This design was run with a modified .lib file in place of the original IHP SG13G2 PDK's. Gate delays, capacitances and power were changed (see the excerpt below), so these are not the results of the original IHP SG13G2. The PDK's .lef, .gds and wire RC files are unchanged.

### src/rtl/mm_control_param_if.sv
// Handshake and address bundle between the matmul sequencer and
// the X/A/P memories plus the MAC datapath.
interface mm_control_param_if #(
    parameter int AXW = 5,
    parameter int AAW = 5,
    parameter int APW = 4
) ();
    logic           Start;
    logic           transpose;
    logic           stall;
    logic           busy;
    logic           done;
    logic           mac_en;
    logic           acc_clr;
    logic           result_en;
    logic [AXW-1:0] addr_x;
    logic [AAW-1:0] addr_A;
    logic [APW-1:0] addr_P;

    modport master (
        input  Start, transpose, stall,
        output busy, done, mac_en, acc_clr, result_en,
        output addr_x, addr_A, addr_P
    );

    modport slave (
        output Start, transpose, stall,
        input  busy, done, mac_en, acc_clr, result_en,
        input  addr_x, addr_A, addr_P
    );
endinterface

### src/rtl/mm_control_param.sv
// Address/sequence controller for an M x K by K x N matrix multiply:
// K MAC cycles per output element followed by one write-back pulse.
module mm_control_param #(
    parameter int M_ROWS  = 4,
    parameter int K_INNER = 6,
    parameter int N_COLS  = 4,
    parameter int AXW     = 5,
    parameter int AAW     = 5,
    parameter int APW     = 4
) (
    input  logic               clk,
    input  logic               rst,
    mm_control_param_if.master bus
);
    localparam int IW = (M_ROWS  > 1) ? $clog2(M_ROWS)  : 1;
    localparam int KW = (K_INNER > 1) ? $clog2(K_INNER) : 1;
    localparam int JW = (N_COLS  > 1) ? $clog2(N_COLS)  : 1;

    localparam logic [2:0] S_IDLE = 3'b000;
    localparam logic [2:0] S_MAC  = 3'b001;
    localparam logic [2:0] S_WB   = 3'b010;
    localparam logic [2:0] S_DONE = 3'b100;

    if ((M_ROWS < 1) || (K_INNER < 1) || (N_COLS < 1)) begin : g_dim_chk
        $error("mm_control_param: dimensions must be >= 1");
    end
    if ((1 << AXW) < M_ROWS * K_INNER) begin : g_axw_chk
        $error("mm_control_param: AXW too narrow");
    end
    if ((1 << AAW) < K_INNER * N_COLS) begin : g_aaw_chk
        $error("mm_control_param: AAW too narrow");
    end
    if ((1 << APW) < M_ROWS * N_COLS) begin : g_apw_chk
        $error("mm_control_param: APW too narrow");
    end

    logic [2:0]    state;
    logic [IW-1:0] i;
    logic [JW-1:0] j;
    logic [KW-1:0] k;
    logic          tmode;

    logic in_mac, in_wb, in_done;
    logic last_i, last_j, last_k;

    assign in_mac  = (state == S_MAC);
    assign in_wb   = (state == S_WB);
    assign in_done = (state == S_DONE);

    assign last_i = (i == IW'(M_ROWS - 1));
    assign last_j = (j == JW'(N_COLS - 1));
    assign last_k = (k == KW'(K_INNER - 1));

    always_ff @(posedge clk) begin
        if (rst) begin
            state <= S_IDLE;
            i     <= '0;
            j     <= '0;
            k     <= '0;
            tmode <= 1'b0;
        end else begin
            case (state)
                S_IDLE: begin
                    if (bus.Start) begin
                        state <= S_MAC;
                        i     <= '0;
                        j     <= '0;
                        k     <= '0;
                        tmode <= bus.transpose;
                    end
                end
                S_MAC: begin
                    if (!bus.stall) begin
                        if (last_k) begin
                            k     <= '0;
                            state <= S_WB;
                        end else begin
                            k <= k + KW'(1);
                        end
                    end
                end
                S_WB: begin
                    if (!bus.stall) begin
                        if (!last_j) begin
                            j     <= j + JW'(1);
                            state <= S_MAC;
                        end else if (!last_i) begin
                            j     <= '0;
                            i     <= i + IW'(1);
                            state <= S_MAC;
                        end else begin
                            // Leave the counters clean for the next run
                            j     <= '0;
                            i     <= '0;
                            state <= S_DONE;
                        end
                    end
                end
                S_DONE:  state <= S_IDLE;
                default: state <= S_IDLE;
            endcase
        end
    end

    assign bus.busy      = in_mac | in_wb | in_done;
    assign bus.done      = in_done;
    assign bus.mac_en    = in_mac & ~bus.stall;
    assign bus.acc_clr   = in_mac & ~bus.stall & (k == '0);
    assign bus.result_en = in_wb & ~bus.stall;

    // Addresses come from registered counters only; stall never reaches them.
    assign bus.addr_x = in_mac
        ? AXW'(32'(i) * 32'(K_INNER) + 32'(k))
        : '0;

    assign bus.addr_A = !in_mac ? '0
        : tmode ? AAW'(32'(j) * 32'(K_INNER) + 32'(k))
        :         AAW'(32'(k) * 32'(N_COLS) + 32'(j));

    assign bus.addr_P = (in_mac | in_wb)
        ? APW'(32'(i) * 32'(N_COLS) + 32'(j))
        : '0;
endmodule

### src/flat_wrapper.sv
// flat-port wrapper written by rule: the top's interface ports become plain ports
module mm_control_param_flat 
#(
    parameter int M_ROWS  = 4,
    parameter int K_INNER = 6,
    parameter int N_COLS  = 4,
    parameter int AXW     = 5,
    parameter int AAW     = 5,
    parameter int APW     = 4
)
  (clk, rst, bus_Start, bus_transpose, bus_stall, bus_busy, bus_done, bus_mac_en, bus_acc_clr, bus_result_en, bus_addr_x, bus_addr_A, bus_addr_P);
  mm_control_param_if #(.AXW(AXW), .AAW(AAW), .APW(APW)) bus_i ();
  input  logic clk;
  input  logic rst;
  input wire logic [$bits(bus_i.Start)-1:0] bus_Start;
  input wire logic [$bits(bus_i.transpose)-1:0] bus_transpose;
  input wire logic [$bits(bus_i.stall)-1:0] bus_stall;
  output wire logic [$bits(bus_i.busy)-1:0] bus_busy;
  output wire logic [$bits(bus_i.done)-1:0] bus_done;
  output wire logic [$bits(bus_i.mac_en)-1:0] bus_mac_en;
  output wire logic [$bits(bus_i.acc_clr)-1:0] bus_acc_clr;
  output wire logic [$bits(bus_i.result_en)-1:0] bus_result_en;
  output wire logic [$bits(bus_i.addr_x)-1:0] bus_addr_x;
  output wire logic [$bits(bus_i.addr_A)-1:0] bus_addr_A;
  output wire logic [$bits(bus_i.addr_P)-1:0] bus_addr_P;
  assign bus_i.Start = bus_Start;
  assign bus_i.transpose = bus_transpose;
  assign bus_i.stall = bus_stall;
  assign bus_busy = bus_i.busy;
  assign bus_done = bus_i.done;
  assign bus_mac_en = bus_i.mac_en;
  assign bus_acc_clr = bus_i.acc_clr;
  assign bus_result_en = bus_i.result_en;
  assign bus_addr_x = bus_i.addr_x;
  assign bus_addr_A = bus_i.addr_A;
  assign bus_addr_P = bus_i.addr_P;
  mm_control_param #(.M_ROWS(M_ROWS), .K_INNER(K_INNER), .N_COLS(N_COLS), .AXW(AXW), .AAW(AAW), .APW(APW)) u_core (.clk(clk), .rst(rst), .bus(bus_i));
endmodule
### config.mk
export PLATFORM = ihp-sg13g2
export DESIGN_NAME = mm_control_param_flat
export DESIGN_NICKNAME = d
export VERILOG_FILES = /design/src/rtl/mm_control_param_if.sv /design/src/rtl/mm_control_param.sv /design/src/flat_wrapper.sv
export SDC_FILE = /design/constraint.sdc
export NUM_CORES = 1
export LEC_CHECK = 0
export BUFFER_PORTS_ARGS = -buffer_cell sg13g2_buf_2
export CORE_AREA = 18 18 81 84
export DETAILED_ROUTE_END_ITERATION = 10
export DIE_AREA = 0 0 99 102
export GPL_TIMING_DRIVEN = 0
export LIB_FILES = /design/modified/sg13g2_stdcell_typ_1p20V_25C.lib
export PLACE_DENSITY = 0.74
export SYNTH_ARGS = -nofsm -noshare
export SYNTH_HDL_FRONTEND = slang
export SYNTH_SLANG_ARGS = --single-unit
export TNS_END_PERCENT = 100
### constraint.sdc
create_clock -name clk -period 1.1 [get_ports clk]
set_input_delay 0.22 -clock clk [delete_from_list [all_inputs] [get_ports clk]]
set_output_delay 0.22 -clock clk [all_outputs]
set_load 0.005 [all_outputs]
### ihp-sg13g2_excerpts/config.mk
# From ihp-sg13g2/config.mk (excerpt)
# A value set with ?= is a default, which the design's own settings replace.
export DONT_USE_CELLS += \
sg13g2_lgcp_1 \
sg13g2_sighold \
sg13g2_slgcp_1 \
sg13g2_dfrbp_2
export CORE_MARGIN ?= 17.5
export PLACE_DENSITY ?= 0.65
export MIN_ROUTING_LAYER    ?= Metal2
export MAX_ROUTING_LAYER    ?= Metal5
### ihp-sg13g2_excerpts/tech.lef
# From ihp-sg13g2/lef/sg13g2_tech.lef (excerpt)
LAYER Metal1
  TYPE ROUTING ;
  DIRECTION HORIZONTAL ;
  PITCH 0.42 ;
  WIDTH 0.16 ;
END Metal1
LAYER Metal2
  TYPE ROUTING ;
  DIRECTION VERTICAL ;
  PITCH 0.48 ;
  WIDTH 0.20 ;
END Metal2
LAYER Metal3
  TYPE ROUTING ;
  DIRECTION HORIZONTAL ;
  PITCH 0.42 ;
  WIDTH 0.20 ;
END Metal3
LAYER Metal4
  TYPE ROUTING ;
  DIRECTION VERTICAL ;
  PITCH 0.48 ;
  WIDTH 0.20 ;
END Metal4
LAYER Metal5
  TYPE ROUTING ;
  DIRECTION HORIZONTAL ;
  PITCH 0.42 ;
  WIDTH 0.20 ;
END Metal5
# From ihp-sg13g2/lef/sg13g2_stdcell.lef (excerpt)
SITE CoreSite
  CLASS CORE ;
  SIZE 0.48 BY 3.78 ;
END CoreSite
### ihp-sg13g2_excerpts/setRC.tcl
# From ihp-sg13g2/setRC.tcl (excerpt)
# kohm/um and pF/um, for estimates until the routed wires are extracted.
set_layer_rc -layer Metal2 -resistance 2.53519E-03 -capacitance 1.69121E-04
set_layer_rc -layer Metal3 -resistance 1.54329E-03 -capacitance 1.82832E-04
set_layer_rc -layer Metal4 -resistance 6.31424E-04 -capacitance 1.66454E-04
set_layer_rc -layer Metal5 -resistance 6.84051E-04 -capacitance 8.57431E-05
set_wire_rc -signal -resistance 2.07259E-03 -capacitance 1.73072E-04
set_wire_rc -clock -resistance 2.48603E-03 -capacitance 1.44812E-04
### ihp-sg13g2_excerpts/modified/cells.lib
/* Modified .lib (not the original IHP SG13G2 values) */
/* An excerpt, not the whole library; the values are the modified ones that the flow read. It holds,
   for a selection of cell families, the type with the most instances after synthesis of the first
   run. It also covers part of the worst setup path after layout of the first run. Some of that
   path's arcs have their delay table, with only the index points near the path's slews and loads.
   Of an arc's conditions, only those that set its delay on the path are kept. The other tables are
   samples, cut to their first index points. Other cells, attributes and tables are omitted. */
/* /design/modified/sg13g2_stdcell_typ_1p20V_25C.lib (modified) */
library (sg13g2_stdcell_typ_1p20V_25C) {
  delay_model : table_lookup;
  capacitive_load_unit (1,pf);
  leakage_power_unit : "1pW";
  time_unit : "1ns";
  voltage_unit : "1V";
  input_threshold_pct_fall : 50;
  input_threshold_pct_rise : 50;
  nom_voltage : 1.2;
  output_threshold_pct_fall : 50;
  output_threshold_pct_rise : 50;
  slew_lower_threshold_pct_fall : 20;
  slew_lower_threshold_pct_rise : 20;
  slew_upper_threshold_pct_fall : 80;
  slew_upper_threshold_pct_rise : 80;
  power_lut_template (POWER_7x7ds1) {
    variable_1 : input_transition_time;
    variable_2 : total_output_net_capacitance;
  }
  lu_table_template (TIMING_DELAY_7x7ds1) {
    variable_1 : input_net_transition;
    variable_2 : total_output_net_capacitance;
  }
  power_lut_template (passive_POWER_7x1ds1) {
    variable_1 : input_transition_time;
  }
  cell (sg13g2_a21oi_1) {
    area : 9.072;
    cell_leakage_power : 131.649;
    pin (Y) {
      direction : "output";
      function : "!((A1*A2)+B1)";
      timing () {
        related_pin : "A1";
        timing_sense : negative_unate;
        timing_type : combinational;
        cell_rise (TIMING_DELAY_7x7ds1) {
          index_1 ("0.0186, 0.0966, 0.174");
          index_2 ("0.001, 0.0234");
          values ( \
            "0.0398737, 0.151898", \
            "0.0617506, 0.179488", \
            "0.0737261, 0.202684" \
          );
        }
      }
      internal_power () {
        related_pin : "B1";
        rise_power (POWER_7x7ds1) {
          index_1 ("0.0186, 0.0966, 0.174");
          index_2 ("0.001, 0.0234, 0.039");
          values ( \
            "0.0014772, 0.00177194, 0.00174475", \
            "0.00143805, 0.00160801, 0.00163964", \
            "0.00153949, 0.00155758, 0.00159678" \
          );
        }
      }
    }
    pin (A1) {
      direction : "input";
      capacitance : 0.00346601;
      rise_capacitance : 0.00343381;
      fall_capacitance : 0.00349821;
    }
    pin (A2) {
      direction : "input";
      capacitance : 0.00350691;
      rise_capacitance : 0.00356019;
      fall_capacitance : 0.00345363;
    }
    pin (B1) {
      direction : "input";
      capacitance : 0.00331003;
      rise_capacitance : 0.00339112;
      fall_capacitance : 0.00322896;
    }
  }
  cell (sg13g2_and2_1) {
    area : 9.072;
    cell_leakage_power : 169.26;
    pin (X) {
      direction : "output";
      function : "(A*B)";
      timing () {
        related_pin : "A";
        timing_sense : positive_unate;
        timing_type : combinational;
        cell_rise (TIMING_DELAY_7x7ds1) {
          index_1 ("0.0186, 0.0966, 0.174");
          index_2 ("0.001, 0.0234");
          values ( \
            "0.0344747, 0.0702426", \
            "0.0512133, 0.0874874", \
            "0.0621977, 0.0989014" \
          );
        }
      }
    }
    pin (A) {
      direction : "input";
      capacitance : 0.00383927;
      rise_capacitance : 0.003842;
      fall_capacitance : 0.00383652;
    }
    pin (B) {
      direction : "input";
      capacitance : 0.00382954;
      rise_capacitance : 0.00391014;
      fall_capacitance : 0.00374894;
    }
  }
  cell (sg13g2_buf_16) {
    area : 45.36;
    pin (X) {
      direction : "output";
      function : "A";
      timing () {
        related_pin : "A";
        timing_sense : positive_unate;
        timing_type : combinational;
        cell_rise (TIMING_DELAY_7x7ds1) {
          index_1 ("0.0186, 0.0966, 0.174");
          index_2 ("0.001, 0.3744");
          values ( \
            "0.0352608, 0.0818635", \
            "0.0589743, 0.106329", \
            "0.0743564, 0.122981" \
          );
        }
      }
    }
    pin (A) {
      direction : "input";
      capacitance : 0.0202894;
      rise_capacitance : 0.0206296;
      fall_capacitance : 0.0199492;
    }
  }
  cell (sg13g2_buf_2) {
    area : 9.072;
    cell_leakage_power : 208.777;
    pin (X) {
      direction : "output";
      function : "A";
      timing () {
        related_pin : "A";
        timing_sense : positive_unate;
        timing_type : combinational;
        cell_fall (TIMING_DELAY_7x7ds1) {
          index_1 ("0.0186, 0.0966");
          index_2 ("0.001, 0.0468");
          values ( \
            "0.0384601, 0.0772178", \
            "0.0613171, 0.100894" \
          );
        }
      }
    }
    pin (A) {
      direction : "input";
      capacitance : 0.00311692;
      rise_capacitance : 0.00316897;
      fall_capacitance : 0.00306487;
    }
  }
  cell (sg13g2_dfrbpq_1) {
    area : 48.9888;
    cell_leakage_power : 689.197;
    pin (Q) {
      direction : "output";
      function : "IQ";
      timing () {
        related_pin : "CLK";
        timing_sense : non_unate;
        timing_type : rising_edge;
        cell_rise (TIMING_DELAY_7x7ds1) {
          index_1 ("0.0186, 0.0966");
          index_2 ("0.001, 0.0234, 0.039");
          values ( \
            "0.107855, 0.152874, 0.182762", \
            "0.133779, 0.179194, 0.209162" \
          );
        }
      }
    }
    pin (CLK) {
      direction : "input";
      capacitance : 0.00354519;
      rise_capacitance : 0.00380077;
      fall_capacitance : 0.00324701;
      internal_power () {
        rise_power (passive_POWER_7x1ds1) {
          index_1 ("0.0186, 0.0966, 0.174");
          values ( \
            "0.0131457, 0.012686, 0.0127174" \
          );
        }
      }
    }
    pin (D) {
      direction : "input";
      capacitance : 0.00181711;
      rise_capacitance : 0.0018042;
      fall_capacitance : 0.00183004;
    }
    pin (RESET_B) {
      direction : "input";
      capacitance : 0.00651092;
      rise_capacitance : 0.00652364;
      fall_capacitance : 0.00650033;
    }
    ff (IQ,IQN) {
      clear : "RESET_B'";
      clocked_on : "CLK";
      next_state : "D";
    }
  }
  cell (sg13g2_inv_1) {
    area : 5.4432;
    cell_leakage_power : 112.146;
    pin (Y) {
      direction : "output";
      function : "!(A)";
      timing () {
        related_pin : "A";
        timing_sense : negative_unate;
        timing_type : combinational;
        cell_rise (TIMING_DELAY_7x7ds1) {
          index_1 ("0.0186, 0.0966");
          index_2 ("0.001, 0.0234, 0.039");
          values ( \
            "0.0168631, 0.0696155, 0.105072", \
            "0.0326634, 0.104451, 0.14132" \
          );
        }
      }
    }
    pin (A) {
      direction : "input";
      capacitance : 0.0031542;
      rise_capacitance : 0.00321112;
      fall_capacitance : 0.00309728;
    }
  }
  cell (sg13g2_mux2_1) {
    area : 18.144;
    cell_leakage_power : 238.949;
    pin (X) {
      direction : "output";
      function : "(!S*A0)+(S*A1)";
      timing () {
        related_pin : "A1";
        timing_sense : positive_unate;
        timing_type : combinational;
        cell_rise (TIMING_DELAY_7x7ds1) {
          index_1 ("0.0186, 0.0966");
          index_2 ("0.001, 0.0234");
          values ( \
            "0.0451261, 0.089781", \
            "0.0651968, 0.11085" \
          );
        }
      }
    }
    pin (A0) {
      direction : "input";
      capacitance : 0.00283616;
      rise_capacitance : 0.00287947;
      fall_capacitance : 0.00279284;
    }
    pin (A1) {
      direction : "input";
      capacitance : 0.0029423;
      rise_capacitance : 0.00298544;
      fall_capacitance : 0.00289917;
    }
    pin (S) {
      direction : "input";
      capacitance : 0.00515132;
      rise_capacitance : 0.00519852;
      fall_capacitance : 0.00510411;
    }
  }
  cell (sg13g2_nand2b_1) {
    area : 9.072;
    cell_leakage_power : 113.184;
    pin (Y) {
      direction : "output";
      function : "!(!A_N*B)";
      timing () {
        related_pin : "A_N";
        timing_sense : positive_unate;
        timing_type : combinational;
        cell_rise (TIMING_DELAY_7x7ds1) {
          index_1 ("0.0186, 0.0966");
          index_2 ("0.001, 0.0234");
          values ( \
            "0.0281285, 0.063484", \
            "0.0461382, 0.0818019" \
          );
        }
      }
    }
    pin (A_N) {
      direction : "input";
      capacitance : 0.00271304;
      rise_capacitance : 0.00274924;
      fall_capacitance : 0.00267683;
    }
    pin (B) {
      direction : "input";
      capacitance : 0.0036607;
      rise_capacitance : 0.00380389;
      fall_capacitance : 0.00351752;
    }
  }
  cell (sg13g2_nor2_1) {
    area : 7.2576;
    cell_leakage_power : 132.678;
    pin (Y) {
      direction : "output";
      function : "!(A+B)";
      internal_power () {
        related_pin : "B";
        rise_power (POWER_7x7ds1) {
          index_1 ("0.0186, 0.0966, 0.174");
          index_2 ("0.001, 0.0234");
          values ( \
            "0.00223291, 0.00265055", \
            "0.00214952, 0.00239736", \
            "0.00230356, 0.00237525" \
          );
        }
      }
    }
    pin (A) {
      direction : "input";
      capacitance : 0.00319271;
      rise_capacitance : 0.00316279;
      fall_capacitance : 0.00322264;
    }
    pin (B) {
      direction : "input";
      capacitance : 0.00306501;
      rise_capacitance : 0.00314241;
      fall_capacitance : 0.00298761;
    }
  }
  cell (sg13g2_nor2_2) {
    area : 10.8864;
    pin (Y) {
      direction : "output";
      function : "!(A+B)";
      timing () {
        related_pin : "B";
        timing_sense : negative_unate;
        timing_type : combinational;
        cell_fall (TIMING_DELAY_7x7ds1) {
          index_1 ("0.0186, 0.0966");
          index_2 ("0.001, 0.0234");
          values ( \
            "0.0108664, 0.0261857", \
            "0.0212483, 0.0478774" \
          );
        }
      }
    }
    pin (A) {
      direction : "input";
      capacitance : 0.00609349;
      rise_capacitance : 0.00604548;
      fall_capacitance : 0.00614149;
    }
    pin (B) {
      direction : "input";
      capacitance : 0.00588454;
      rise_capacitance : 0.00603868;
      fall_capacitance : 0.00573039;
    }
  }
  cell (sg13g2_o21ai_1) {
    area : 9.072;
    cell_leakage_power : 197.558;
    pin (Y) {
      direction : "output";
      function : "!((A1+A2)*B1)";
      timing () {
        related_pin : "A1";
        timing_sense : negative_unate;
        timing_type : combinational;
        cell_rise (TIMING_DELAY_7x7ds1) {
          index_1 ("0.0186, 0.0966");
          index_2 ("0.001, 0.0234, 0.039");
          values ( \
            "0.0588205, 0.196792, 0.291266", \
            "0.0839065, 0.225308, 0.320031" \
          );
        }
      }
    }
    pin (A1) {
      direction : "input";
      capacitance : 0.00401214;
      rise_capacitance : 0.00412237;
      fall_capacitance : 0.00390191;
    }
    pin (A2) {
      direction : "input";
      capacitance : 0.00397531;
      rise_capacitance : 0.00419777;
      fall_capacitance : 0.00375286;
    }
    pin (B1) {
      direction : "input";
      capacitance : 0.00381946;
      rise_capacitance : 0.00392655;
      fall_capacitance : 0.00371237;
    }
  }
  cell (sg13g2_or4_1) {
    area : 14.5152;
    cell_leakage_power : 146.449;
    pin (X) {
      direction : "output";
      function : "(A+B+C+D)";
      timing () {
        related_pin : "A";
        timing_sense : positive_unate;
        timing_type : combinational;
        cell_rise (TIMING_DELAY_7x7ds1) {
          index_1 ("0.0186, 0.0966, 0.174");
          index_2 ("0.001, 0.0234");
          values ( \
            "0.0385035, 0.0781989", \
            "0.0630591, 0.102667", \
            "0.0800274, 0.12034" \
          );
        }
      }
    }
    pin (A) {
      direction : "input";
      capacitance : 0.00263961;
      rise_capacitance : 0.00265304;
      fall_capacitance : 0.00262617;
    }
    pin (B) {
      direction : "input";
      capacitance : 0.00254709;
      rise_capacitance : 0.0025829;
      fall_capacitance : 0.0025113;
    }
    pin (C) {
      direction : "input";
      capacitance : 0.00251368;
      rise_capacitance : 0.00256568;
      fall_capacitance : 0.00246169;
    }
    pin (D) {
      direction : "input";
      capacitance : 0.00242994;
      rise_capacitance : 0.0025363;
      fall_capacitance : 0.00232357;
    }
  }
  cell (sg13g2_tiehi) {
    area : 7.2576;
    cell_leakage_power : 48.7755;
    pin (L_HI) {
      direction : "output";
      function : "1";
    }
  }
  cell (sg13g2_xnor2_1) {
    area : 14.5152;
    cell_leakage_power : 309.68;
    pin (Y) {
      direction : "output";
      function : "!(A^B)";
      timing () {
        related_pin : "A";
        timing_sense : positive_unate;
        timing_type : combinational;
        when : "B";
        cell_rise (TIMING_DELAY_7x7ds1) {
          index_1 ("0.0966, 0.174");
          index_2 ("0.001, 0.0234");
          values ( \
            "0.100793, 0.167687", \
            "0.121352, 0.189324" \
          );
        }
      }
    }
    pin (A) {
      direction : "input";
      capacitance : 0.0081516;
      rise_capacitance : 0.00819972;
      fall_capacitance : 0.00810347;
    }
    pin (B) {
      direction : "input";
      capacitance : 0.00737805;
      rise_capacitance : 0.00740893;
      fall_capacitance : 0.00734716;
    }
  }
}
The following results are with the modified .lib, not the original.
Word level (Yosys, flattened, before mapping)
Index checks and enable logic that the tools add are counted.
{"block": "totals", "input_bits": 5, "elab_cells": 63, "output_inout_bits": 19, "ff_bits": 11}
{"block": "op_classes", "add_sub_neg": 7, "reduce_logical": 9, "n_mul": 2, "n_mux": 23, "eq_ne": 11, "n_bitwise": 6}
{"op": "$mux 3", "count": 9}
{"op": "$mux 5", "count": 3}
{"op": "$mux 2", "count": 6}
{"op": "$add 5x3->5", "count": 2}
{"op": "$ne 2x2->1 const B", "count": 5}
{"op": "$pmux 3 s3", "count": 1}
{"op": "$mul 2x2->4 const B", "count": 2}
{"op": "$pmux 2 s2", "count": 2}
{"op": "$reduce_and 4->1", "count": 2}
{"op": "$eq 3x3->1 const B", "count": 2}
{"op": "$logic_not 3->1", "count": 2}
{"op": "$pmux 3 s2", "count": 1}
{"op": "$reduce_and 3->1", "count": 2}
{"op": "$add 5x2->5", "count": 1}
{"op": "$add 2x1->2 const B", "count": 2}
{"op": "$add 4x2->4", "count": 1}
{"op": "$eq 2x2->1 const B", "count": 2}
{"op": "$mux 4", "count": 1}
{"op": "$reduce_bool 2->1", "count": 2}
{"op": "$add 3x1->3 const B", "count": 1}
{"op": "$and 1x1->1", "count": 3}
{"op": "$eq 3x1->1 const B", "count": 1}
{"op": "$eq 3x2->1 const B", "count": 1}
{"op": "$or 1x1->1", "count": 2}
{"op": "2 further kinds", "count": 2}

Longest topological paths before layout
Gate-level depths: netlist of the first run.
{"block": "logic_depth", "ltp_word": 5, "mapped_depth": 5, "depth_no_buf": 4}

Worst setup path after synthesis of the first run
No wires, ideal clock.
{"block": "synth_timing", "path_kind": "register to output", "startpoint": "register u_core.j[1]", "endpoint": "output port bus_addr_A[2]", "stages_incl_launch_ff": 6, "path_buffers": 1, "required_ns": 0.880, "setup_slack_ns": 0.388, "t_arrival_ns": 0.492, "cell_sequence": "dfrbpq_1 -> buf_16 -> xor2_1 -> xnor2_1 -> mux2_1 -> nor2_2"}
{"block": "synth_via", "elab_chain_len": 4, "word_cells_on_any_way": 5, "cone_classes": "2 x add/sub; 1 x mul; 2 x mux"}
{"item": "from (decl)", "line": "mm_control_param.sv:39", "text": "logic [JW-1:0] j;"}
{"item": "from (signal assigned)", "line": "mm_control_param.sv:85", "text": "j <= j + JW'(1);"}
{"item": "$mul 2x2->4", "line": "mm_control_param.sv:117", "text": ": tmode ? AAW'(32'(j) * 32'(K_INNER) + 32'(k))"}
{"item": "$add 5x3->5", "line": "mm_control_param.sv:117"}
{"item": "$mux 5 *", "line": "mm_control_param.sv:117"}
{"item": "$mux 5 *", "line": "mm_control_param.sv:116", "text": "assign bus.addr_A = !in_mac ? '0"}
{"item": "to (decl)", "line": "flat_wrapper.sv:24", "text": "output wire logic [$bits(bus_i.addr_A)-1:0] bus_addr_A;"}
Mark *: on every way between the ends. The rest lies on a longest branch, timed or not.

Final worst setup path of the first run
{"block": "layout_timing", "startpoint": "register u_core.k[2]", "endpoint": "output port bus_addr_A[2]"}
{"block": "layout_via", "elab_chain_len": 3}
{"item": "from (decl)", "line": "mm_control_param.sv:40", "text": "logic [KW-1:0] k;"}
{"item": "from (signal assigned)", "line": "mm_control_param.sv:78", "text": "k <= k + KW'(1);"}
{"item": "$add 5x3->5", "line": "mm_control_param.sv:117"}
{"item": "$mux 5", "line": "mm_control_param.sv:117"}
{"item": "$mux 5", "line": "mm_control_param.sv:116"}
No other way between the ends.

Cells and area after synthesis of the first run, for the excerpt's cell types
{"lib_cell": "nor2_1", "count": 22, "total_area_um2": 159.7}
{"lib_cell": "a21oi_1", "count": 16, "total_area_um2": 145.2}
{"lib_cell": "dfrbpq_1", "count": 11, "total_area_um2": 538.9}
{"lib_cell": "nand2b_1", "count": 11, "total_area_um2": 99.8}
{"lib_cell": "o21ai_1", "count": 11, "total_area_um2": 99.8}
{"lib_cell": "and2_1", "count": 5, "total_area_um2": 45.4}
{"lib_cell": "inv_1", "count": 4, "total_area_um2": 21.8}
{"lib_cell": "xnor2_1", "count": 3, "total_area_um2": 43.5}
{"lib_cell": "buf_2", "count": 3, "total_area_um2": 27.2}
{"lib_cell": "buf_16", "count": 2, "total_area_um2": 90.7}
{"lib_cell": "mux2_1", "count": 2, "total_area_um2": 36.3}
{"lib_cell": "or4_1", "count": 1, "total_area_um2": 14.5}
{"lib_cell": "nor2_2", "count": 1, "total_area_um2": 10.9}
{"lib_cell": "tiehi", "count": 1, "total_area_um2": 7.3}
{"lib_cell": "types not in the excerpt (22)", "count": 45, "total_area_um2": 497.1}
{"lib_cell": "all cells", "count": 138, "total_area_um2": 1837.9}

Worst setup path after layout of the first run, arc by arc
Extracted parasitics: loads include the wires, and delays are computed at the effective capacitance, not at the whole load.
{"block": "layout_path_start", "path_kind": "register to output", "launch_clock_arrival_ns": 0.1121}
{"lib_cell": "dfrbpq_1", "arc": "CLK to Q", "edge_in_out": "rise to rise", "wire_delay_in_ns": 0.0000, "input_slew_ns": 0.0546, "load_cap_pF": 0.0210, "arc_delay_ns": 0.1601}
{"lib_cell": "buf_16", "arc": "A to X", "edge_in_out": "rise to rise", "wire_delay_in_ns": 0.0001, "input_slew_ns": 0.0638, "load_cap_pF": 0.0208, "arc_delay_ns": 0.0515}
{"lib_cell": "buf_2", "arc": "A to X", "edge_in_out": "rise to rise", "wire_delay_in_ns": 0.0002, "input_slew_ns": 0.0134, "load_cap_pF": 0.0484, "arc_delay_ns": 0.0790}
{"lib_cell": "xor2_1", "arc": "B to X", "edge_in_out": "rise to rise", "wire_delay_in_ns": 0.0004, "input_slew_ns": 0.0663, "load_cap_pF": 0.0108, "arc_delay_ns": 0.1462}
{"lib_cell": "xnor2_1", "arc": "A to Y", "edge_in_out": "rise to rise", "wire_delay_in_ns": 0.0002, "input_slew_ns": 0.1091, "load_cap_pF": 0.0055, "arc_delay_ns": 0.1176}
{"lib_cell": "mux2_1", "arc": "A1 to X", "edge_in_out": "rise to rise", "wire_delay_in_ns": 0.0001, "input_slew_ns": 0.0782, "load_cap_pF": 0.0080, "arc_delay_ns": 0.0746}
{"lib_cell": "nor2_2", "arc": "B to Y", "edge_in_out": "rise to fall", "wire_delay_in_ns": 0.0001, "input_slew_ns": 0.0306, "load_cap_pF": 0.0042, "arc_delay_ns": 0.0149}
{"lib_cell": "buf_2", "arc": "A to X", "edge_in_out": "fall to fall", "wire_delay_in_ns": 0.0000, "input_slew_ns": 0.0138, "load_cap_pF": 0.0072, "arc_delay_ns": 0.0423}
{"block": "layout_path_end", "t_arrival_ns": 0.7994, "required_ns": 0.8800, "setup_slack_ns": 0.0806}

The following results are with the modified .lib, not the original.
==> results of run 1 <==
[area by class of cell]
cell class	count	share of cell area, %
clock buffer	3	1.22
timing repair buffer	34	13.1
multi-input combinational	110	47.9
buffer	11	8.60
tie	11	3.57
sequential	11	24.1
inverter	5	1.30
clock inverter	1	0.244
[registers in the layout, indices dropped and copies added, names as in the netlist]
register      count
u_core.k          3
u_core.j          2
u_core.tmode      1
u_core.state      3
u_core.i          2
[cell usage after synthesis]
| library cell | number |
|---|---|
| nand2b_2 | 1 |
| nor3_2 | 1 |
| or4_1 | 1 |
| a22oi_1 | 2 |
| dfrbpq_1 | 11 |
| buf_4 | 2 |
| mux2_1 | 2 |
| o21ai_1 | 11 |
| nor2b_2 | 1 |
| and2_1 | 5 |
| buf_2 | 3 |
| xor2_1 | 3 |
| buf_8 | 1 |
| and4_1 | 1 |
| tiehi | 1 |
| and3_1 | 2 |
| nand3b_1 | 2 |
| nor2_1 | 22 |
| or2_1 | 1 |
| a21o_1 | 1 |
| inv_1 | 4 |
| nand2b_1 | 11 |
| or3_1 | 1 |
| nor2_2 | 1 |
| nor2b_1 | 4 |
| inv_2 | 1 |
| buf_16 | 2 |
| nand2_1 | 2 |
| nor4_1 | 2 |
| a21oi_1 | 16 |
| nand4_1 | 1 |
| nor3_1 | 10 |
| a221oi_1 | 1 |
| xnor2_1 | 3 |
| buf_1 | 3 |
| nand3_1 | 2 |
[final timing paths]
check / start / to / slack, ns / depth (start not counted)
max: u_core.k[2] / bus_addr_A[2] / 0.08 / 7
max reg2reg: u_core.state[1] / u_core.state[0] / 0.40 / 5
min reg2reg: u_core.i[0] / u_core.state[2] / 0.20 / 2
min: u_core.i[0] / u_core.state[2] / 0.20 / 2
[worst register-to-register path, stage by stage, from the launching register on]
cell and delay [ns]:
dfrbpq_1 0.15, buf_8 0.05, buf_1 0.09, nand2b_1 0.10, nand3b_1 0.09, a221oi_1 0.13
[cells by family (layout without fill, tap and decap cells)]
logic type | after synthesis | after routing | synth area share, %
AO/OA/AOI/OAI | 31 | 31 | 16.0
AND/OR/NAND/NOR | 71 | 71 | 35.5
multiplexers | 2 | 2 | 1.97
buffers and inverters | 16 | 54 | 12.0
other | 1 | 11 | 0.395
XOR/XNOR | 6 | 6 | 4.74
flip-flops | 11 | 11 | 29.3
[stage by stage]
stage          hold slack [ns]  instance area (sq um)  power, mW  std cells  setup WS (ns)
6_report                 0.203                   2240      0.958        186         0.0806
5_1_grt                  0.210                   2240      0.993        186         0.0159
4_1_cts                  0.203                   2230      0.958        186        0.00945
3_5_place_dp             0.193                   2200      0.808        182          0.144
3_3_place_gp             0.191                   2120      0.798        171          0.335
2_1_floorplan            0.174                   1910      0.765        148          0.388
[power breakdown]
group	switching (mW)	internal, mW
Sequential	0.00891	0.657
Combinational	0.0843	0.0510
Clock	0.109	0.0482
Total	0.202	0.756
[layer usage]
| metal | vias to the layer above | track usage [%] | share of wire [%] |
|---|---|---|---|
| Metal5 | - | 0 | 0 |
| Metal4 | 0 | 0.329 | 5.8 |
| Metal3 | 49 | 7.32 | 38 |
| Metal2 | 475 | 14.6 | 56 |
| Metal1 | 564 | - | - |
==> run summary, run 1 <==
In this run the worst hold path is classified as reg2reg. In this run the count of I/O pins placed on the die edge is 24. The final number of hold-violating endpoints is 0.

The tree built by TritonCTS fans out to 11 sinks. The highest attainable clock frequency came out at between 0.9 and 1 GHz. The max-fanout violation count came to 0. Setup violations remaining at the end of the flow were counted as 0. Using the TritonRoute via totals, the vias-per-cell ratio works out to 5.85. The run finished with clean final reports. The tree is rooted in a buf_2. The cts-stage hold buffer count is 0. After routing, the total negative slack on setup checks comes to 0 ns. The H-tree level count is 1. The floorplan step defined a die boundary enclosing around 10000 sq um. Between clock sinks in the finished design, the worst skew comes to about 0.0046 ns.

The delay of the slowest cell on the worst path came out at around 0.16 ns. Leaving out fill and tap cells, the most frequent cell in the layout is buf_2. The setup path with the least slack is of type reg2out. After synthesis, the cell types taking the most area are dfrbpq_1 29%, nor2_1 8.7%, a21oi_1 7.9%.

Clock latency on the worst-skew pair, taken at its later pin, is 0.11 ns. The routed length on Metal2 came out at around 2100 um. The net count of the finished layout came out at between 150 and 200.

The number of gates resized after CTS was 0. The layout filler cell count is 237. Grouping stages by cell kind, the critical path spends the most delay in XOR/XNOR gates. STA classifies the critical path startpoint as a flip-flop.

The placed wire-length estimate is between 3000 and 4000 um. The TritonCTS clock tree is built. Leaving out fill and tap cells, the most frequent cells in the layout are 31 x buf_2, 22 x nor2_1, 16 x a21oi_1. The cell that appears most often on the critical path is buf_2. The number of vias after detailed routing came out at 1088. The number of antenna violations at the first check in global routing is 0. The critical path goes through buf_16, buf_2, xor2_1, xnor2_1, mux2_1, nor2_2, buf_2. The total leakage power is between 100 and 150 nW.

The starting density of the core came out at between 40% and 50%. Detailed routing placed a total of roughly 1500 um of wire on Metal3. The final critical path takes up ~90% of the cycle. The number of core rows came out at 17. Buffers placed on the I/O ports in this run total 23.

Global routing consumed, over all layers together, 5.36% of the routing resources. dfrbpq_1 takes more of the synthesized area than any other cell. STA classifies the critical path endpoint as an output pin.

The arrival time at the worst endpoint came out at roughly 0.80 ns. The clock edge transition at the registers on the reported setup and hold paths is approximately 0.05 ns. Setup repair after global routing left no endpoint under its margin. The remaining number of nets flagged by the antenna check after routing came out at 0. The die is 99 um wide.

The share of the core filled with cells in the final layout is roughly 56%. The required time of the critical path came out at 0.88 ns. The first global-routing pass estimated 6120 um of wire. The growth of design area from synthesis to finish is 21.6%. In this run, synthesis produced a sequential element count of 11.

The post-synth design cell area is 1840 sq um. The top fanout value on the critical path came out at 8. For this design the ratio of total power to cell area is approximately 430 nW/um^2. The synthesized instance count came out at ~140. The count of routing violations after the opening detailed-route iteration came out at 96. The minimum period implied by the final worst setup slack is approximately 1.0 ns. The number of inserted diodes came out at 0.

The number of setup buffers added after CTS came out at 0. For the pin with the worst max-slew slack, the measured transition is ~0.16 ns. The pin count of the biggest net entering global routing came out at 9. The count of buffer and inverter cells on the critical path is 3. The synthesized area per cell came out at between 10 and 15 sq um. The number of iterations in the first detailed-routing pass came out at 4. At the end of routability-driven placement, the weighted congestion stood at between 0.4 and 0.5. The largest buffer count on any clock path is 2.

Registers take approximately 540 sq um. The share of post-route cells with drive strength above 1 came out at roughly 22%. The floorplan step defined a core boundary enclosing 4010 sq um. The residual overflow from global routing came out at 0. The number of warnings reported in the yosys synthesis log is 1. The final layout contains routed wiring with a total length of between 3000 and 4000 um. The post-detailed-route DRC marker count is 0. VDD sags by at most just over 5 mV. The final max-slew violation count is 0. The average wire per cell in the routed design is around 20 um. The count of unique library cells instantiated by Yosys came out at 36.

The share of synthesized area in the top cell type comes to 29.3%. The total CTS buffers is 3. On the critical path, the stage with the largest delay is an instance of dfrbpq_1. The number of well taps came out at 0. The routed design uses roughly 220 um of Metal4 wire.

The worst pin sits at a relative slew slack of between 90% and 100%. In the final layout, the multi-input gates occupy roughly 1100 sq um. Of the synthesized area, sequential elements account for roughly 29%.

The tool flagged a number of max-cap violations equal to 0. The via count of the first global-routing pass came to about 1000. The overall die height is 102 um.
(Power assumes the default switching activity.)
==> run 2, diff against run 1 <==
CELL_PAD_IN_SITES_DETAIL_PLACEMENT = 1   (was not set)
CELL_PAD_IN_SITES_GLOBAL_PLACEMENT = 1   (was not set)
CORE_AREA = not set   (was 18 18 81 84)
CORE_UTILIZATION = 45   (was not set)
DIE_AREA = not set   (was 0 0 99 102)
PLACE_DENSITY = 0.89   (was 0.74)
The following results are with the modified .lib, not the original.
==> run summary, run 2 (synthesized netlist as in run 1, its figures left out) <==
The cell with the most instances on the worst path is buf_2 (unchanged). The growth of design area from synthesis to finish is 22.2% (was 21.6%). The worst hold-check path type is reg2reg (unchanged). The number of setup buffers added after CTS is 0 (unchanged).

The number of core rows came out at 16 (was 17). Most frequent cells in the layout: 32 x buf_2, 22 x nor2_1, 16 x a21oi_1 (was 31 x buf_2, 22 x nor2_1, 16 x a21oi_1). The worst min-delay path startpoint is u_core.i[0] (unchanged). The worst-case hold path end point is u_core.state[2] (unchanged).

The pin count of the biggest net entering global routing is 9 (unchanged). The clock share of power was 16.0% (was 16.4%). The die footprint came to 9780 sq um (was 10100 sq um). The reg-to-reg critical path startpoint was u_core.state[1] (unchanged). The overall track demand over capacity in global routing came out at 6.79% (was 5.36%). The number of I/O port buffers is 23 (unchanged). The count of cells along the worst register-to-register path came out at 6 (was 5).

The type of the worst setup path is reg2out (unchanged). The worst-margin pin slew came out at 0.163 ns (was 0.160 ns). The average wire per cell in the routed design is 23.6 um (was 20.4 um). The combinational power share is 14.6% (was 14.1%). The reported net switching power came out at 203 uW (was 202 uW).

The share of post-route cells with drive strength above 1 is 24.2% (was 22.0%). The share of total power consumed by net switching is 21.2% (was 21.1%). The delay of the slowest cell on the worst path is 0.16 ns (about the same). The per-cell via count in the routed design came out at 5.83 (was 5.85).

The overall die height came out at 98.9 um (was 102 um). The category of the worst setup path capture point is an output pin (unchanged). The final number of hold-violating endpoints came out at 0 (unchanged). The count of routing violations after the opening detailed-route iteration is 75 (was 96). The post-route clock skew is 0.00786 ns (was 0.00457 ns). The share of power burned in registers came to 69.4% (was 69.5%). The first-pass GRT wire length was 7110 um (was 6120 um). The number of iterations in the first detailed-routing pass is 4 (unchanged). The placed wire-length estimate came out at 3630 um (was 3090 um). Unrepaired setup endpoints after global routing: false (unchanged). The number of well taps is 0 (unchanged). The relative slew slack was 93.5% (was 93.6%).

The post-detailed-routing wire length came out at 4380 um (was 3790 um). Leading registers by flop count: u_core.k (3), u_core.state (3) (unchanged). The total negative setup slack is 0 ns (unchanged). The top fanout value on the critical path came out at 8 (unchanged).

The placeable core region came out at 3830 sq um (was 4010 sq um). The number of vias after detailed routing is 1084 (was 1088). The share of the core filled with cells in the final layout came to 58.6% (was 55.7%). The layout filler cell count was 291 (was 237). The pre-CTS setup slack is 0.147 ns (was 0.144 ns). The highest attainable clock frequency came out at 0.978 GHz (was 0.981 GHz). The remaining number of nets flagged by the antenna check after routing is 0 (unchanged).

The final worst-path setup slack is 0.0776 ns (was 0.0806 ns). The starting density of the core came to 48.0% (was 45.8%). The kind of start point of the critical path is a flip-flop (unchanged).

The CTS sink count came out at 11 (unchanged). The required time of the critical path came out at 0.88 ns (about the same). The clock latency at the later pin of the worst-skew pair is 0.11 ns (about the same). The setup slack of the most critical reg-to-reg path came out at 0.40 ns (about the same).

The minimum period implied by the final worst setup slack came out at 1.02 ns (about the same). The internal power component was 757 uW (was 756 uW). The final weighted congestion in routability-driven placement came out at 0.452 (about the same). The H-tree level count is 1 (unchanged). Result of the run: completed (unchanged). The residual overflow from global routing came to 0 (unchanged).

The total leakage power is 88.1 nW (was 116 nW). The clock root buffer master is buf_2 (unchanged). The arrival time at the worst endpoint is 0.80 ns (about the same). The TritonCTS clock tree is built (unchanged). The total CTS buffers was 3 (unchanged).

The number of inserted diodes is 0 (unchanged). The number of cells traversed by the worst hold path is 2 (unchanged). The capture instance of the worst register-to-register path is u_core.j[1] (was u_core.state[0]). The largest buffer count on any clock path was 2 (unchanged). The post-detailed-route DRC marker count came to 0 (unchanged). Ordered list of cells on the worst path: buf_16, buf_2, xor2_1, xnor2_1, mux2_1, nor2_2, buf_2 (unchanged). The number of antenna violations at the first check in global routing is 0 (unchanged). The largest vdd supply drop came out at 3.15 mV (was 5.05 mV).

The final max-slew violation count came out at 0 (unchanged). The total power density per cell area is 428 nW/um^2 (was 429 nW/um^2). The net count of the finished layout came to 192 (unchanged).

The max capacitance violation total came out at 0 (unchanged). The via count of the first global-routing pass came to 1091 (was 1027). The die width is 98.9 um (was 99 um). The max-fanout violation count is 0 (unchanged). The commonest non-fill, non-tap cell in the layout was buf_2 (unchanged). The clock edge transition at the registers on the reported setup and hold paths is 0.04 ns (was 0.05 ns). The ratio of final minimum period to clock period came to 92.9% (was 92.7%). The total setup violations reported at the end of the flow is 0 (unchanged).

The master of the slowest instance on the critical path is dfrbpq_1 (unchanged). The total I/O pin count came to 24 (unchanged).
run 2: repair_timing:
action / CTS / global route
endpoints found under the setup margin: 1 / 3
gates resized for setup: 0 / 6
pin swaps: 1 / 1
hold buffers: 0 / 0
run 2: power by group through the flow:
stage / sequential [mW] / clock [mW] / combinational (mW)
floorplan: 0.673 / 0 / 0.0923
detailed placement: 0.675 / 0 / 0.138
global placement: 0.675 / 0 / 0.125
CTS: 0.665 / 0.164 / 0.138
global route: 0.666 / 0.185 / 0.157
finish: 0.667 / 0.154 / 0.140
run 2: critical path, delay by kind of cell, from the launching register on:
family        cells  cell delay (ns)
xor+xnor          2             0.27
buf+inv           3             0.17
flops             1             0.16
mux               1             0.08
simple gates      1             0.02
run 2: metal layers:
layer   routed length [um]  up-vias  GRT usage, %  part of all wire, %
Metal1                   -      561             -                    -
Metal2                2630      502          20.2                   60
Metal3                1650       21          8.51                   38
Metal4                 102        0             0                  2.3
Metal5                   0        -             0                    0
run 2: final cells by class:
class	count	area, sq um	share of cell area (%)
inverters	5	30.8	1.37
repair buffers	34	294	13.1
clock inverters	1	5.44	0.242
plain buffers	11	192	8.56
flip-flops and latches	11	541	24.1
clock buffers	3	27.2	1.21
multi-input cells	110	1080	47.9
tie cells	11	79.8	3.55
run 2: worst max path at each step:
stage	to	slack, ns	depth (start not counted)	startpoint
2_1_floorplan	bus_addr_A[2]	0.39	5	u_core.j[1]
5_1_grt	bus_addr_A[2]	0.02	7	u_core.j[1]
6_report	bus_addr_A[2]	0.08	7	u_core.j[1]
3_5_place_dp	bus_addr_A[2]	0.15	7	u_core.k[2]
3_3_place_gp	bus_addr_A[2]	0.33	6	u_core.j[1]
4_1_cts	bus_addr_A[2]	0.006	7	u_core.k[2]
run 2: per-stage QoR:
step | cell area (sq um) | hold WS (ns) | instances | total power, mW
floorplan | 1910 | 0.174 | 148 | 0.765
global placement | 2120 | 0.194 | 171 | 0.800
detailed placement | 2200 | 0.197 | 182 | 0.813
CTS | 2230 | 0.205 | 186 | 0.967
global route | 2250 | 0.215 | 186 | 1.01
finish | 2250 | 0.203 | 186 | 0.960
==> run 3, diff against run 2 <==
ABC_AREA = 1   (was not set)
CORE_UTILIZATION = 43   (was 45)
PLACE_DENSITY = 0.9   (was 0.89)
TNS_END_PERCENT = 20   (was 100)
The following results are with the modified .lib, not the original.
==> run summary, run 3 <==
Result of the run: completed (unchanged). The type of the worst setup path is reg2out (unchanged). The total CTS buffers is 3 (unchanged). The net count of the finished layout came out at 191 (was 192).

Most frequent cells in the layout: 33 x nor2_1, 29 x nand2_1, 26 x buf_2 (was 32 x buf_2, 22 x nor2_1, 16 x a21oi_1). The largest buffer count on any clock path was 2 (unchanged). The share of the yosys chip area belonging to registers was 32.2% (was 29.3%).

The required time of the critical path is 0.88 ns (about the same). The category of the worst setup path capture point is an output pin (unchanged). The total leakage power came out at 86.4 nW (was 88.1 nW). The ratio of final minimum period to clock period was 90.2% (was 92.9%). The clock root buffer master is buf_2 (unchanged).

The count of unique library cells instantiated by Yosys came out at 25 (was 36). The synthesized area per cell came to 11.4 sq um (was 13.3 sq um). The capture instance of the worst register-to-register path was u_core.k[2] (was u_core.j[1]). The average wire per cell in the routed design came out at 21.6 um (was 23.6 um). The top fanout value on the critical path came out at 8 (unchanged). The critical path's top delay family is buffers and inverters (was XOR/XNOR gates). The number of iterations in the first detailed-routing pass came out at 4 (unchanged). The placeable core region is 3740 sq um (was 3830 sq um). The portion of synthesized cell area occupied by the leading cell type is 32.2% (was 29.3%). The number of antenna violations at the first check in global routing came out at 0 (unchanged). The CTS sink count came to 11 (unchanged). The number of well taps is 0 (unchanged). The number of vias after detailed routing came out at 1013 (was 1084). The share of post-route cells with drive strength above 1 is 23.2% (was 24.2%). The final number of hold-violating endpoints came out at 0 (unchanged). The kind of start point of the critical path is a flip-flop (unchanged). The total setup violations reported at the end of the flow was 0 (unchanged).

The post-detailed-routing wire length came out at 3990 um (was 4380 um). The overall track demand over capacity in global routing is 6.27% (was 6.79%). The via count of the first global-routing pass is 1102 (was 1091).

The relative slew slack is 93.9% (was 93.5%). The starting density of the core was 44.6% (was 48.0%). The capture point of the critical path was bus_addr_A[2] (unchanged). The minimum period implied by the final worst setup slack is 0.992 ns (was 1.02 ns). The post-route clock skew came out at 0.00225 ns (was 0.00786 ns). The highest attainable clock frequency is 1.01 GHz (was 0.978 GHz). The number of warnings reported in the yosys synthesis log came out at 1 (unchanged). Unrepaired setup endpoints after global routing: false (unchanged). The max-fanout violation count is 0 (unchanged). Top cells by count, synth: 33 x nor2_1, 29 x nand2_1, 13 x inv_1 (was 22 x nor2_1, 16 x a21oi_1, 11 x dfrbpq_1, 11 x nand2b_1, 11 x o21ai_1). The synthesized instance count is 146 (was 138).

The TritonCTS clock tree is built (unchanged). The register bit count reported by yosys came out at 11 (unchanged). The cell taking the most area after synthesis was dfrbpq_1 (unchanged).

The overall power came to 1.38 mW (was 960 uW). The final weighted congestion in routability-driven placement is 0.489 (was 0.452). The setup slack of the most critical reg-to-reg path came out at 0.40 ns (about the same).

The most instantiated flip-flop cell in the synthesis netlist is dfrbpq_1 (unchanged). The final max-slew violation count was 0 (unchanged). The count of routing violations after the opening detailed-route iteration is 60 (was 75). The clock latency at the later pin of the worst-skew pair came to 0.11 ns (about the same). The largest vdd supply drop came to 9.04 mV (was 3.15 mV). The arrival time at the worst endpoint is 0.77 ns (was 0.80 ns). The count of buffer and inverter cells on the critical path is 5 (was 3).

The clock edge transition at the registers on the reported setup and hold paths came out at 0.05 ns (was 0.04 ns). The growth of design area from synthesis to finish came out at 19.7% (was 22.2%). The cts-stage hold buffer count came out at 0 (unchanged). The placed wire-length estimate is 3360 um (was 3630 um). The total I/O pin count came to 24 (unchanged). The number of I/O port buffers came to 23 (unchanged).

The total power density per cell area is 690 nW/um^2 (was 428 nW/um^2). The most frequent cell after synthesis is nor2_1 (unchanged). The die width is 97.3 um (was 98.9 um). The delay of the slowest cell on the worst path came to 0.16 ns (about the same). The commonest non-fill, non-tap cell in the layout was nor2_1 (was buf_2). The number of core rows is 16 (unchanged).

The post-synth design cell area is 1670 sq um (was 1840 sq um). The number of setup buffers added after CTS came out at 0 (unchanged). The number of cells upsized or downsized after cts was 0 (unchanged). Leading registers by flop count: u_core.k (3), u_core.state (3) (unchanged). The total negative setup slack came out at 0 ns (unchanged). The post-detailed-route DRC marker count came to 0 (unchanged).

The count of cells along the worst register-to-register path is 7 (was 6). The worst hold-check path type is in2reg (was reg2reg). Ordered list of cells on the worst path: inv_4, nand3_1, buf_4, buf_1, inv_4, o21ai_1, nor2_1, buf_2 (was buf_16, buf_2, xor2_1, xnor2_1, mux2_1, nor2_2, buf_2). The overall die height came to 97.3 um (was 98.9 um). The pin count of the biggest net entering global routing came out at 9 (unchanged). The worst setup path startpoint is u_core.state[2] (was u_core.j[1]). The per-cell via count in the routed design was 5.48 (was 5.83). The worst-margin pin slew is 0.153 ns (was 0.163 ns). The first-pass GRT wire length came out at 6700 um (was 7110 um). The master of the slowest instance on the critical path was dfrbpq_1 (unchanged). The number of inserted diodes is 0 (unchanged). The H-tree level count came out at 1 (unchanged). The layout filler cell count came out at 331 (was 291). The cell with the most instances on the worst path is inv_4 (was buf_2). The reg-to-reg critical path startpoint was u_core.state[2] (was u_core.state[1]).

The residual overflow from global routing came out at 0 (unchanged). The max capacitance violation total came out at 0 (unchanged). The remaining number of nets flagged by the antenna check after routing is 0 (unchanged). The cell count along the critical path is 8 (was 7). Top cells by area in the synthesized netlist: dfrbpq_1 32%, nor2_1 14%, nand2_1 13% (was dfrbpq_1 29%, nor2_1 8.7%, a21oi_1 7.9%).

The die footprint is 9480 sq um (was 9780 sq um).
## run 3: worst reg2reg max path, delay by kind of cell (launching register included)
kind,cells,stage delay (ns)
and+or+nand+nor,2,0.16
buffers and inverters,4,0.26
AOI/OAI and AO/OA,1,0.05
DFF,1,0.16
## run 3: through the flow
step	hold slack (ns)	utilization [%]	setup slack, ns	cell area (sq um)	std cells
floorplan	0.202	-	0.424	1740	156
global placement	0.213	52.1	0.314	1950	179
detailed placement	0.222	52.5	0.230	1970	181
CTS	0.213	53.4	0.101	2000	185
global route	0.210	53.4	0.0440	2000	185
finish	0.214	53.4	0.108	2000	185
## run 3: power by group
group	switching [mW]	internal, mW	total [mW]
Combinational	0.315	0.154	0.469
Sequential	0.0496	0.713	0.762
Clock	0.0991	0.0480	0.147
## run 3: worst min path at each step
stage,startpoint,end,depth (start not counted)
after floorplan,u_core.state[0],u_core.state[0],2
after global placement,u_core.state[0],u_core.state[0],2
after detailed placement,u_core.state[0],u_core.state[0],2
after CTS,rst,u_core.state[0],3
after global routing,rst,u_core.state[0],3
final,rst,u_core.state[0],3
## run 3: final cells by class
cell class                 count  area, sq um  area share (%)
tie                           11         79.8            3.99
inverter                      18          122            6.08
clock buffer                   3         27.2            1.36
multi-input combinational    114          982            49.1
sequential                    11          539            27.0
timing repair buffer          25          223            11.2
clock inverter                 1         5.44           0.272
buffer                         2         21.8            1.09
## run 3: kinds of logic after synthesis
group / Yosys count / share of synthesized area [%]
compound gates: 13 / 7.82
buf+inv: 20 / 8.58
flops: 11 / 32.2
other cells: 1 / 0.434
simple gates: 101 / 50.9
## run 3: routing by layer
| metal | wire length (um) | share of wire, % | vias up | global-route usage, % |
|---|---|---|---|---|
| Metal3 | 1540 | 38 | 21 | 8.20 |
| Metal5 | 0 | 0 | - | 0 |
| Metal2 | 2320 | 58 | 454 | 17.7 |
| Metal4 | 129 | 3.2 | 0 | 0.529 |
| Metal1 | - | - | 538 | - |
